<file path="src/rtl/serial_pkg.sv">
// Shared constants for the serial TX arbiter family: FSM encodings, tag header base, byte/requester limits.
package serial_pkg;

    localparam int unsigned BYTE_W  = 8;
    localparam int unsigned MAX_REQ = 8;
    localparam int unsigned IDX_W   = 3;

    localparam logic [7:0] TAG_BASE = 8'hA0;

    typedef logic [1:0] state_t;
    localparam state_t ST_IDLE = 2'd0;
    localparam state_t ST_TAG  = 2'd1;
    localparam state_t ST_DATA = 2'd2;

endpackage

</file>
<file path="src/rtl/rr_picker.sv">
// Combinational round-robin picker: first asserted request at or after ptr+1 (mod N), wrapping.
module rr_picker
    import serial_pkg::*;
#(
    parameter int unsigned N = 4
) (
    input  logic [N-1:0]     req,
    input  logic [IDX_W-1:0] ptr,
    output logic [N-1:0]     onehot,
    output logic [IDX_W-1:0] idx,
    output logic             any
);

    logic [MAX_REQ-1:0] w_req;

    assign w_req = MAX_REQ'(req);

    // Scan from the farthest candidate back to the nearest so the nearest one wins.
    always_comb begin
        idx = '0;
        any = 1'b0;
        for (int k = int'(N); k >= 1; k--) begin
            if (w_req[IDX_W'((int'(ptr) + k) % int'(N))]) begin
                idx = IDX_W'((int'(ptr) + k) % int'(N));
                any = 1'b1;
            end
        end
        onehot = any ? (N'(1) << idx) : '0;
    end

endmodule

</file>
<file path="src/rtl/serial_arbiter.sv">
// Packet-locked round-robin arbiter in front of the board UART TX serializer.
// Define SERIAL_ARBITER_TAG_EN to prefix each packet with header byte 8'hA0 | source index.
module serial_arbiter
    import serial_pkg::*;
#(
    parameter int unsigned N = 4,
    parameter int unsigned W = 8
) (
    input  logic           clk,
    input  logic           rst_n,
    input  logic [N-1:0]   req_valid,
    input  logic [N*W-1:0] req_data,
    input  logic [N-1:0]   req_last,
    output logic [N-1:0]   req_ready,
    output logic           tx_valid,
    output logic [W-1:0]   tx_data,
    input  logic           tx_ready,
    output logic [N-1:0]   grant,
    output logic           busy
);

    state_t             r_state, w_state_nxt;
    logic [N-1:0]       r_grant, w_grant_nxt;
    logic [IDX_W-1:0]   r_idx, w_idx_nxt;
    logic [IDX_W-1:0]   r_ptr, w_ptr_nxt;

    logic [N-1:0]       w_pick_onehot;
    logic [IDX_W-1:0]   w_pick_idx;
    logic               w_pick_any;

    logic [MAX_REQ-1:0]        w_valid_pad;
    logic [MAX_REQ-1:0]        w_last_pad;
    logic [MAX_REQ*BYTE_W-1:0] w_data_pad;
    logic                      w_owner_valid;
    logic [W-1:0]              w_owner_data;

    rr_picker #(.N(N)) u_picker (
        .req    (req_valid),
        .ptr    (r_ptr),
        .onehot (w_pick_onehot),
        .idx    (w_pick_idx),
        .any    (w_pick_any)
    );

    // Pad to the maximum requester count so the owner index selects without width games.
    assign w_valid_pad   = MAX_REQ'(req_valid);
    assign w_last_pad    = MAX_REQ'(req_last);
    assign w_data_pad    = (MAX_REQ*BYTE_W)'(req_data);
    assign w_owner_valid = w_valid_pad[r_idx];
    assign w_owner_data  = W'(w_data_pad[{r_idx, 3'b000} +: BYTE_W]);

    assign grant = r_grant;
    assign busy  = (r_state != ST_IDLE);

    always_comb begin
        w_state_nxt = r_state;
        w_grant_nxt = r_grant;
        w_idx_nxt   = r_idx;
        w_ptr_nxt   = r_ptr;
        tx_valid    = 1'b0;
        tx_data     = '0;
        req_ready   = '0;
        case (r_state)
            ST_IDLE: begin
                w_grant_nxt = w_pick_onehot;
                if (w_pick_any) begin
                    w_idx_nxt = w_pick_idx;
`ifdef SERIAL_ARBITER_TAG_EN
                    w_state_nxt = ST_TAG;
`else
                    w_state_nxt = ST_DATA;
`endif
                end
            end
`ifdef SERIAL_ARBITER_TAG_EN
            ST_TAG: begin
                tx_valid = 1'b1;
                tx_data  = W'(TAG_BASE | BYTE_W'(r_idx));
                if (tx_ready) begin
                    w_state_nxt = ST_DATA;
                end
            end
`endif
            ST_DATA: begin
                // Owner bytes pass straight through; only the owner ever sees ready.
                tx_valid  = w_owner_valid;
                tx_data   = w_owner_data;
                req_ready = r_grant & {N{tx_ready}};
                if (w_owner_valid && tx_ready && w_last_pad[r_idx]) begin
                    w_ptr_nxt   = r_idx;
                    w_grant_nxt = '0;
                    w_state_nxt = ST_IDLE;
                end
            end
            default: begin
                w_grant_nxt = '0;
                w_state_nxt = ST_IDLE;
            end
        endcase
    end

    always_ff @(posedge clk or negedge rst_n) begin
        if (!rst_n) begin
            r_state <= ST_IDLE;
            r_grant <= '0;
            r_idx   <= '0;
            r_ptr   <= IDX_W'(N - 1);
        end else begin
            r_state <= w_state_nxt;
            r_grant <= w_grant_nxt;
            r_idx   <= w_idx_nxt;
            r_ptr   <= w_ptr_nxt;
        end
    end

endmodule

</file>
<file path="config.mk">
export PLATFORM = asap7
export DESIGN_NAME = serial_arbiter
export DESIGN_NICKNAME = d
export VERILOG_FILES = /design/src/rtl/serial_pkg.sv /design/src/rtl/rr_picker.sv /design/src/rtl/serial_arbiter.sv
export SDC_FILE = /design/constraint.sdc
export NUM_CORES = 1
export LEC_CHECK = 0
export ABC_CLOCK_PERIOD_IN_PS = 535
export BUFFER_PORTS_ARGS = -buffer_cell BUFx2_ASAP7_75t_R
export CAP_MARGIN = 20
export CORE_MARGIN = 1.5
export CORE_UTILIZATION = 50
export CORNER = TC
export CTS_BUF_LIST = BUFx4_ASAP7_75t_R
export DETAILED_ROUTE_END_ITERATION = 7
export GPL_TIMING_DRIVEN = 0
export PLACE_DENSITY_LB_ADDON = 0.12
export SLEW_MARGIN = 10
export SYNTH_ARGS = -nofsm -noshare
export SYNTH_HDL_FRONTEND = slang
export SYNTH_SLANG_ARGS = --single-unit
</file>
<file path="constraint.sdc">
# times in ps, capacitances in fF
create_clock -name clk -period 535 [get_ports clk]
set_clock_uncertainty 20 [all_clocks]
set_input_delay 107 -clock clk [delete_from_list [all_inputs] [get_ports clk]]
set_output_delay 107 -clock clk [all_outputs]
set_load 1 [all_outputs]
</file>
# After elaboration in Yosys (flattened, before gate mapping)
# Cells that the tools add are included.
# totals
reg_bits,11
inputBits,43
out_inout_bits,18
elab_cells,67
# classes
n_addsub,4
order_cmp,5
eq_ne,3
n_shift,2
n_mux,33
n_bitwise,5
n_reduce_logical,11
# ops
op,n
$shiftx 64x7->8,1
$lt 3x5->1 const B,4
$bmux 1 s3,6
$mux 1,15
$mux 3,4
$mux 4,3
$mux 8,1
$pmux 4 s2,1
$reduce_or 2->1,4
$reduce_and 2->1,3
$add 2x1->2 const B,2
$add 2x2->2 const B,2
$and 1x1->1 const A,4
$and 4x4->4,1
$lt 3x4->1 const B,1
$mux 2,2
$pmux 2 s2,1
$shl 1x3->4 const A,1
$eq 2x2->1 const B,1
$logic_and 1x1->1,2
$logic_not 2->1,1
$ne 2x1->1 const B,1
$ne 2x2->1 const B,1
$reduce_bool 2->1,1

# Logic depth before layout (Yosys ltp)
# Gate-level depths: netlist of run 1.
# depth
word_depth,13
depth_mapped,6
mapped_depth_nobuf,5

# Hierarchy
# A second synthesis of run 1 with hierarchy kept.
# hier_totals
hier_cells,153
area_unflattened_um2,16.840
# modules_own_cells
module,instances,cells_each,area_per_inst_um2
serial_arbiter,1,118,13.457
rr_picker,1,35,3.383

# Worst setup path after synthesis of run 1
# Ideal clock, no wire load.
# synth_timing
path_type,reg2out
startpoint,register r_idx[0]
endpoint,output port tx_data[0]
t_arrival_ps,209.0
slack_ps,199.0
path_stages_with_launch,6
cell_sequence,DFFASRHQNx1 -> BUFx3 -> BUFx2 -> AND2x2 -> AO21x1 -> OA211x2
# synth_via
elab_chain_cells,2
# synth_rtl
element,line_no,rtl
from (decl),serial_arbiter.sv:24,"logic [IDX_W-1:0] r_idx, w_idx_nxt;"
from (signal assigned),serial_arbiter.sv:111,r_idx <= w_idx_nxt;
$shiftx 64x7->8,serial_arbiter.sv:50,"assign w_owner_data = W'(w_data_pad[{r_idx, 3'b000} +: BYTE_W]);"
$mux 8,serial_arbiter.sv:63,case (r_state)
to (decl),serial_arbiter.sv:16,"output logic [W-1:0] tx_data,"
# Every way passes these cells.

# Worst setup path in the final report of run 1
# layout_timing
startpoint,register r_idx[0]
endpoint,output port tx_data[3]
# Same word-level chain as after synthesis.

==> impl_metrics.env, run 1 <==
export IMPL_grt_pass1_vias=1389
export IMPL_yosysSeqAreaShare_pct=23.9
export IMPL_hold_violations=0
export IMPL_wire_per_inst_um=1.65
export IMPL_hold_buffers=0
export IMPL_max_freq_ghz=2.35
export IMPL_ir_worst_vdd_v=0.00521
export IMPL_clock_power_share_pct=9.6
export IMPL_grt_max_degree=11
export IMPL_postSynthCellCount=128
export IMPL_drt_wl_total_um=392
export IMPL_cts_tree="done"
export IMPL_clock_path_buffers=2
export IMPL_m4_wirelength_um=59
export IMPL_critPathCaptureType="output pin"
export IMPL_htree_levels=1
export IMPL_p_sw_mw=0.0806
export IMPL_timing_max_transition_violations_final=0
export IMPL_worstMarginPinSlew_ps=64.1
export IMPL_drt_vias_per_instance=6.00
export IMPL_clock_root_buffer="BUFx4"
export IMPL_crit_type="reg -> out"
export IMPL_syn_cell_area_um2=14.3
export IMPL_ys_types=27
export IMPL_syn2layout_area_growth_pct=43.2
export IMPL_hold_ws_ps=37.9
export IMPL_swShare_pct=38.2
export IMPL_pwr_share_seq_pct=18.6
export IMPL_ys_ff_latch=9
export IMPL_vias=1421
export IMPL_initial_core_util_pct=52.6
export IMPL_synth_avg_cell_area_um2=0.112
export IMPL_grt_overflow=0
export IMPL_diodes=0
export IMPL_fin_crit_sh_pct=79.6
export IMPL_fin_area_um2=20.5
export IMPL_hpwlAfterDp_um=331
export IMPL_rsz0062_at_grt="false"
export IMPL_yosysWarnings=1
export IMPL_cp_max_fo=10
export IMPL_dr_pass1_iters=2
export IMPL_clk_latency_ps=47
export IMPL_io_buffers=59
export IMPL_drc=0
export IMPL_drtIter0Drc=51
export IMPL_finalCriticalPeriod_ps=426
export IMPL_nets=243
export IMPL_p_int_mw=0.130
export IMPL_maxCapViolCount=0
export IMPL_cp_data_arrival_time_ps=299
export IMPL_final_setup_tns_ps=0
export IMPL_power_leakage_nw=16.2
export IMPL_topRoutingLayerUsed="M5"
export IMPL_rows=19
export IMPL_cts_made_buffers=3
export IMPL_cp_data_required_time_ps=408
export IMPL_num_io_pins=61
export IMPL_gp_congestion=0.485
export IMPL_cts_resized=0
export IMPL_startpoint_type="flip-flop"
export IMPL_power_density_mw_per_mm2=10300
export IMPL_clkTransAtPathRegs_ps=14
export IMPL_postCtsSetupRepairBufs=0
export IMPL_place_area_um2=20.0
export IMPL_power_mw=0.211
export IMPL_wirelength_m2_um=117
export IMPL_wl_m3_um=168
export IMPL_finalNonFillerCells=237
export IMPL_die_h_um=8.35
export IMPL_slew_headroom_pct=80.0
export IMPL_grt_usage_pct=6.79
export IMPL_drtAntennaViolNets=0
export IMPL_cts_sinks=9
export IMPL_drive_above_1_share_pct=60.8
export IMPL_die_w_um=8.35
export IMPL_hold_path_class="in -> async"
export IMPL_dieArea_um2=69.6
export IMPL_core_um2=27.1
export IMPL_reg2reg_depth=6
export IMPL_status="complete, no violations"
export IMPL_grt_pass1_wl_um=609
export IMPL_place_inst=233
export IMPL_comb_power_share_pct=71.8
export IMPL_setup_viol=0
-- Yosys cell counts --
| master | number | share of area [%] |
|---|---|---|
| AND2x2 | 19 | 12 |
| AND2x4 | 1 | 1.0 |
| OR4x1 | 1 | 0.71 |
| AND3x1 | 9 | 5.5 |
| NOR3x1 | 1 | 1.1 |
| OA211x2 | 10 | 8.2 |
| AND4x1 | 1 | 0.71 |
| BUFx3 | 1 | 0.61 |
| AO21x1 | 23 | 14 |
| NOR2x1 | 3 | 1.8 |
| AO21x2 | 2 | 1.4 |
| INVx1 | 11 | 3.4 |
| AOI211x1 | 1 | 1.2 |
| AOI21x1 | 2 | 1.6 |
| INVx2 | 1 | 0.41 |
| BUFx6f | 1 | 1.0 |
| OR2x2 | 8 | 4.9 |
| BUFx2 | 5 | 2.6 |
| OA222x2 | 1 | 1.2 |
| AND3x2 | 1 | 0.71 |
| NAND2x1 | 7 | 4.3 |
| AO22x2 | 4 | 4.1 |
| OA21x2 | 3 | 2.1 |
| TIEHIx1 | 1 | 0.31 |
| DFFASRHQNx1 | 9 | 24 |
| BUFx4f | 1 | 0.82 |
| OR3x1 | 1 | 0.61 |
-- power groups by stage --
stage          Clock [mW]  Combinational [mW]  Sequential (mW)
2_1_floorplan           0               0.114           0.0380
3_3_place_gp            0               0.150           0.0394
3_5_place_dp            0               0.152           0.0393
4_1_cts            0.0205               0.153           0.0392
5_1_grt            0.0213               0.159           0.0398
6_report           0.0203               0.151           0.0392
-- final cells by class --
type | instances | area, um2
buffer | 8 | 0.714
clock buffer | 4 | 0.408
fill | 157 | 6.69
inverter | 12 | 0.539
multi-input combinational | 98 | 9.58
sequential | 9 | 3.41
tap | 38 | 1.11
tie | 9 | 0.394
timing repair buffer | 59 | 4.30
-- logic make-up (layout without fill, tap and decap cells) --
logic type      count (synthesis)  in the layout  synth area share (%)
other cells                     1              9                 0.306
flops                           9              9                  23.9
compound gates                 46             46                  34.0
buf+inv                        20             83                  8.78
simple gates                   52             52                  33.1
-- path summary, 6_finish.rpt --
path                       slack [ps]     start         end
hold / removal                     38     rst_n    grant[2]
max in group asynchronous         427     rst_n    r_ptr[1]
setup / recovery                  109  r_idx[0]  tx_data[3]
hold reg to reg                    49  r_ptr[1]    r_ptr[1]
min in group clk                   49  r_ptr[1]    r_ptr[1]
setup reg to reg                  272  r_idx[0]    r_ptr[0]
-- metal layers --
layer,vias to the layer above,GRT usage [%]
M1,575,-
M2,688,13.2
M3,124,13.0
M4,34,2.62
M5,0,4.60
M6,0,0
M7,-,0
-- critical path: stages (launching register included) --
cell,delay [ps]
DFFASRHQNx1,77
BUFx3,38
BUFx2,34
AND2x2,27
AO21x1,22
OA211x2,31
BUFx2,20
-- cell usage in the layout (no fill, tap or decap), drive strengths merged, types with 2 or more instances in the layout --
master	netlist	layout
AO22	4	4
NOR2	3	3
OA211	10	10
OA21	3	3
NAND2	7	7
DFFASRHQN	9	9
AND2	20	20
AOI21	2	2
TIEHI	1	9
BUF	8	71
AND3	10	10
AO21	25	25
INV	12	12
OR2	8	8
-- stage by stage --
stage	util, %	setup slack (ps)
after floorplan	-	199
after global placement	73.8	163
after detailed placement	73.8	162
after CTS	75.3	109
after global routing	75.3	97.9
final	75.3	109
-- registers in the layout (all words and copies together), names as in the netlist --
register,count
r_idx,2
grant,4
r_state,1
r_ptr,2
Note: power is estimated with default switching activity, not from simulation.
==> inputs of run 2 (changes only) <==
ABC_CLOCK_PERIOD_IN_PS = 380   (was 535)
CORE_UTILIZATION = 43   (was 50)
clock period = 380 ps   (was 535 ps; I/O delays follow)
==> impl_metrics.env, run 2 (same netlist as run 1, synthesis figures left out) <==
export IMPL_cp_data_arrival_time_ps=273
export IMPL_hold_violations=0
export IMPL_dieArea_um2=76.8
export IMPL_cts_made_buffers=3
export IMPL_grt_overflow=0
export IMPL_grt_max_degree=11
export IMPL_clk_latency_ps=46
export IMPL_critPathCaptureType="output pin"
export IMPL_grt_pass1_vias=1443
export IMPL_cp_data_required_time_ps=284
export IMPL_cts_sinks=9
export IMPL_hold_buffers=0
export IMPL_drtAntennaViolNets=0
export IMPL_final_common_cell="BUFx2"
export IMPL_initial_core_util_pct=46.2
export IMPL_worstReg2RegStart="r_idx[0]"
export IMPL_final_setup_tns_ps=0
export IMPL_wire_per_inst_um=1.62
export IMPL_hpwlAfterDp_um=348
export IMPL_die_w_um=8.76
export IMPL_clock_root_buffer="BUFx4"
export IMPL_finalCriticalPeriod_ps=369
export IMPL_reg2reg_depth=7
export IMPL_hold_path_class="in -> async"
export IMPL_endpoint="tx_data[6]"
export IMPL_setup_viol=0
export IMPL_max_freq_ghz=2.71
export IMPL_power_density_mw_per_mm2=14500
export IMPL_rsz0062_at_grt="false"
export IMPL_largest_register_ffs=4
export IMPL_timing_max_transition_violations_final=0
export IMPL_vias=1444
export IMPL_status="complete, no violations"
export IMPL_nets=243
export IMPL_syn2layout_area_growth_pct=44.2
export IMPL_drt_wl_total_um=388
export IMPL_crit_type="reg -> out"
export IMPL_drt_vias_per_instance=6.04
export IMPL_power_leakage_nw=16.3
export IMPL_cp_max_fo=19
export IMPL_clock_path_buffers=2
export IMPL_hold_ws_ps=8.08
export IMPL_drtIter0Drc=30
export IMPL_num_io_pins=61
export IMPL_io_buffers=59
export IMPL_grt_usage_pct=6.37
export IMPL_clkTransAtPathRegs_ps=14
export IMPL_r2r_setup_slack_ps=103
export IMPL_gp_congestion=0.478
export IMPL_diodes=0
export IMPL_startpoint="r_idx[0]"
export IMPL_rows=20
export IMPL_dr_pass1_iters=2
export IMPL_core_um2=30.9
export IMPL_ir_worst_vdd_v=0.00735
export IMPL_drc=0
export IMPL_worstMarginPinSlew_ps=60.8
export IMPL_r2r_end="grant[2]"
export IMPL_mostFrequentLayoutCells="BUFx2, AO21x1, AND2x2, INVx1, OA211x2"
export IMPL_drive_above_1_share_pct=60.8
export IMPL_slew_headroom_pct=81.0
export IMPL_htree_levels=1
export IMPL_maxCapViolCount=0
export IMPL_fin_crit_sh_pct=97.1
export IMPL_grt_pass1_wl_um=637
export IMPL_startpoint_type="flip-flop"
export IMPL_die_h_um=8.76
export IMPL_fill_cells=204
export IMPL_cts_tree="done"
[run 2: cell types whose count changed in the layout (fill, tap and decap cells not counted)]
cell	change
BUFx3	+1
BUFx6f	+1
BUFx2	-2
[run 2: repair_timing]
action / CTS / global route
setup endpoints to repair: 8 / 9
setup buffers: 2 / 0
resized for setup: 0 / 2
[run 2: metrics by stage]
step           worst slack (ps)  cell area (um2)  instances  util [%]  total power, mW
3_5_place_dp               37.5             20.1        235      65.0            0.270
2_1_floorplan              75.0             14.6        136         -            0.214
3_3_place_gp               38.4             20.1        235      65.0            0.267
4_1_cts                    5.75             20.7        241      66.9            0.303
6_report                   11.0             20.6        239      66.7            0.298
5_1_grt                    1.95             20.6        239      66.7            0.314
[run 2: worst min-delay path by stage]
stage / from / endpoint / cells past startpoint
6_report: rst_n / grant[3] / 1
5_1_grt: rst_n / grant[2] / 1
4_1_cts: rst_n / grant[2] / 1
3_5_place_dp: r_ptr[1] / r_ptr[1] / 1
3_3_place_gp: r_ptr[1] / r_ptr[1] / 1
2_1_floorplan: rst_n / r_ptr[0] / 0
[run 2: area by class of cell]
| type | instances | area, um2 | share of cell area (%) |
|---|---|---|---|
| multi-input combinational | 98 | 9.58 | 46.5 |
| timing repair buffer | 61 | 4.48 | 21.7 |
| sequential | 9 | 3.41 | 16.6 |
| tap | 40 | 1.17 | 5.66 |
| buffer | 6 | 0.627 | 3.04 |
| inverter | 12 | 0.539 | 2.62 |
| clock buffer | 4 | 0.408 | 1.98 |
| tie | 9 | 0.394 | 1.91 |
[run 2: critical path, cell delays in order (launching register included)]
cell and delay, ps:
DFFASRHQNx1 65, BUFx4f 36, AND2x2 26, AO21x1 21, OR2x2 22, OA211x2 34
BUFx2 21
[run 2: where the power goes]
| part | internal, mW | total [mW] | switching (mW) |
|---|---|---|---|
| Sequential | 0.0427 | 0.0537 | 0.0110 |
| Clock | 0.0187 | 0.0282 | 0.00952 |
| Combinational | 0.125 | 0.216 | 0.0918 |
[run 2: layer usage]
| layer | routed length (um) | GRT usage (%) |
|---|---|---|
| M3 | 173 | 12.6 |
| M4 | 44 | 3.09 |
| M2 | 127 | 11.6 |
| M5 | 42 | 4.10 |
| M7 | 0 | 0 |
| M6 | 0 | 0 |
==> inputs of run 3 (changes only) <==
--- a/constraint.sdc
+++ b/constraint.sdc
@@ -4,3 +4,3 @@
 set_input_delay 76 -clock clk [delete_from_list [all_inputs] [get_ports clk]]
 set_output_delay 76 -clock clk [all_outputs]
-set_load 1 [all_outputs]
+set_load 5 [all_outputs]
==> impl_metrics.env, run 3 (same netlist as run 1, synthesis figures left out) <==
export IMPL_syn2layout_area_growth_pct=45.0
export IMPL_clock_path_buffers=2
export IMPL_clkTransAtPathRegs_ps=14
export IMPL_critPathSlowestCell="DFFASRHQNx1"
export IMPL_cp_data_required_time_ps=284
export IMPL_htree_levels=1
export IMPL_rsz0062_at_grt="false"
export IMPL_vias=1462
export IMPL_grt_pass1_vias=1432
export IMPL_gp_congestion=0.478
export IMPL_io_buffers=59
export IMPL_grt_pass1_wl_um=633
export IMPL_grt_max_degree=20
export IMPL_drtIter0Drc=31
export IMPL_worstMarginPinSlew_ps=60.7
export IMPL_initial_core_util_pct=46.2
export IMPL_largest_register_ffs=4
export IMPL_clock_power_share_pct=8.1
export IMPL_die_h_um=8.76
export IMPL_path_cells="BUFx3 -> INVx2 -> BUFx6f -> AO21x1 -> OR2x2 -> OA211x2 -> BUFx2"
export IMPL_power_density_mw_per_mm2=16800
export IMPL_dr_pass1_iters=2
export IMPL_drc=0
export IMPL_cts_tree="done"
export IMPL_fin_area_um2=20.7
export IMPL_drt_vias_per_instance=6.09
export IMPL_cts_made_buffers=3
export IMPL_slowest_delay_ps=61
export IMPL_drt_wl_total_um=391
export IMPL_dieArea_um2=76.8
export IMPL_status="complete, no violations"
export IMPL_core_um2=30.9
export IMPL_final_common_cell="BUFx2"
export IMPL_cp_max_fo=19
export IMPL_grt_overflow=0
export IMPL_pwr_share_seq_pct=15.4
export IMPL_power_leakage_nw=16.5
export IMPL_clock_root_buffer="BUFx4"
export IMPL_place_area_um2=20.1
export IMPL_p_sw_mw=0.156
export IMPL_drtAntennaViolNets=0
export IMPL_critPathCaptureType="output pin"
export IMPL_num_io_pins=61
export IMPL_hold_violations=0
export IMPL_grt_usage_pct=6.30
export IMPL_crit_type="reg -> out"
export IMPL_timing_max_transition_violations_final=0
export IMPL_hold_ws_ps=8.06
export IMPL_final_setup_tns_ps=0
export IMPL_finalCriticalPeriod_ps=372
export IMPL_fin_crit_sh_pct=98.0
export IMPL_cts_sinks=9
export IMPL_hold_path_class="in -> async"
export IMPL_comb_power_share_pct=76.5
export IMPL_clk_latency_ps=46
export IMPL_die_w_um=8.76
export IMPL_hpwlAfterDp_um=348
export IMPL_swShare_pct=44.8
export IMPL_max_freq_ghz=2.69
export IMPL_mostFrequentLayoutCells="BUFx2, AO21x1, AND2x2, INVx1, OA211x2"
export IMPL_wire_per_inst_um=1.63
export IMPL_slew_headroom_pct=81.0
export IMPL_rows=20
export IMPL_cp_data_arrival_time_ps=276
export IMPL_diodes=0
export IMPL_drive_above_1_share_pct=61.0
export IMPL_ir_worst_vdd_v=0.00862
export IMPL_p_int_mw=0.192
export IMPL_maxCapViolCount=0
export IMPL_startpoint_type="flip-flop"
export IMPL_setup_viol=0
export IMPL_nets=244
-- run 3: layout make-up --
type | count | area, um2
plain buffers | 7 | 0.685
clock buffers | 4 | 0.408
fillers | 205 | 10.2
inverters | 12 | 0.539
multi-input cells | 98 | 9.58
flip-flops and latches | 9 | 3.41
well taps | 40 | 1.17
tie cells | 9 | 0.394
repair buffers | 61 | 4.53
-- run 3: final timing paths --
path | depth (start not counted) | endpoint | startpoint | slack [ps]
max | 7 | tx_data[5] | r_idx[0] | 8
min | 1 | grant[3] | rst_n | 8
max reg2reg | 7 | grant[2] | r_idx[0] | 107
min reg2reg | 1 | r_ptr[1] | r_ptr[1] | 48
max in group asynchronous | 1 | r_ptr[0] | rst_n | 301
min in group clk | 1 | r_ptr[1] | r_ptr[1] | 48
-- run 3: metrics by stage --
| step | cells | total power, mW | setup WS (ps) | util (%) |
|---|---|---|---|---|
| after floorplan | 136 | 0.258 | 65.2 | - |
| after global placement | 235 | 0.311 | 30.6 | 65.0 |
| after detailed placement | 235 | 0.314 | 29.6 | 65.0 |
| after CTS | 240 | 0.345 | 1.77 | 66.7 |
| after global routing | 240 | 0.363 | 0.0185 | 67.0 |
| final | 240 | 0.348 | 7.59 | 67.0 |
-- run 3: power by group through the flow --
| stage | Clock (mW) | Sequential [mW] | Combinational, mW |
|---|---|---|---|
| 6_report | 0.0282 | 0.0534 | 0.266 |
| 4_1_cts | 0.0282 | 0.0534 | 0.263 |
| 3_3_place_gp | 0 | 0.0553 | 0.256 |
| 2_1_floorplan | 0 | 0.0535 | 0.204 |
| 5_1_grt | 0.0294 | 0.0546 | 0.279 |
| 3_5_place_dp | 0 | 0.0558 | 0.258 |
-- run 3: repair_timing --
| action | CTS | global route |
|---|---|---|
| resized for setup | 1 | 5 |
| endpoints found under the setup margin | 9 | 8 |
| pin swaps | 0 | 0 |
| hold buffers | 0 | 0 |
| setup buffers | 2 | 0 |
-- run 3: per-layer routing --
metal | up-vias | track usage, % | wire [um]
M3 | 104 | 12.4 | 173
M7 | - | 0 | 0
M5 | 0 | 4.10 | 41
M1 | 577 | - | -
M2 | 744 | 11.5 | 129
M6 | 0 | 0 | 0
M4 | 37 | 3.09 | 45
-- run 3: critical path, delay by kind of cell, from the launching register on --
family,cells,cell delay (ps)
AO/OA/AOI/OAI,2,58
buffers and inverters,4,85
AND/OR/NAND/NOR,1,21
flip-flops,1,61
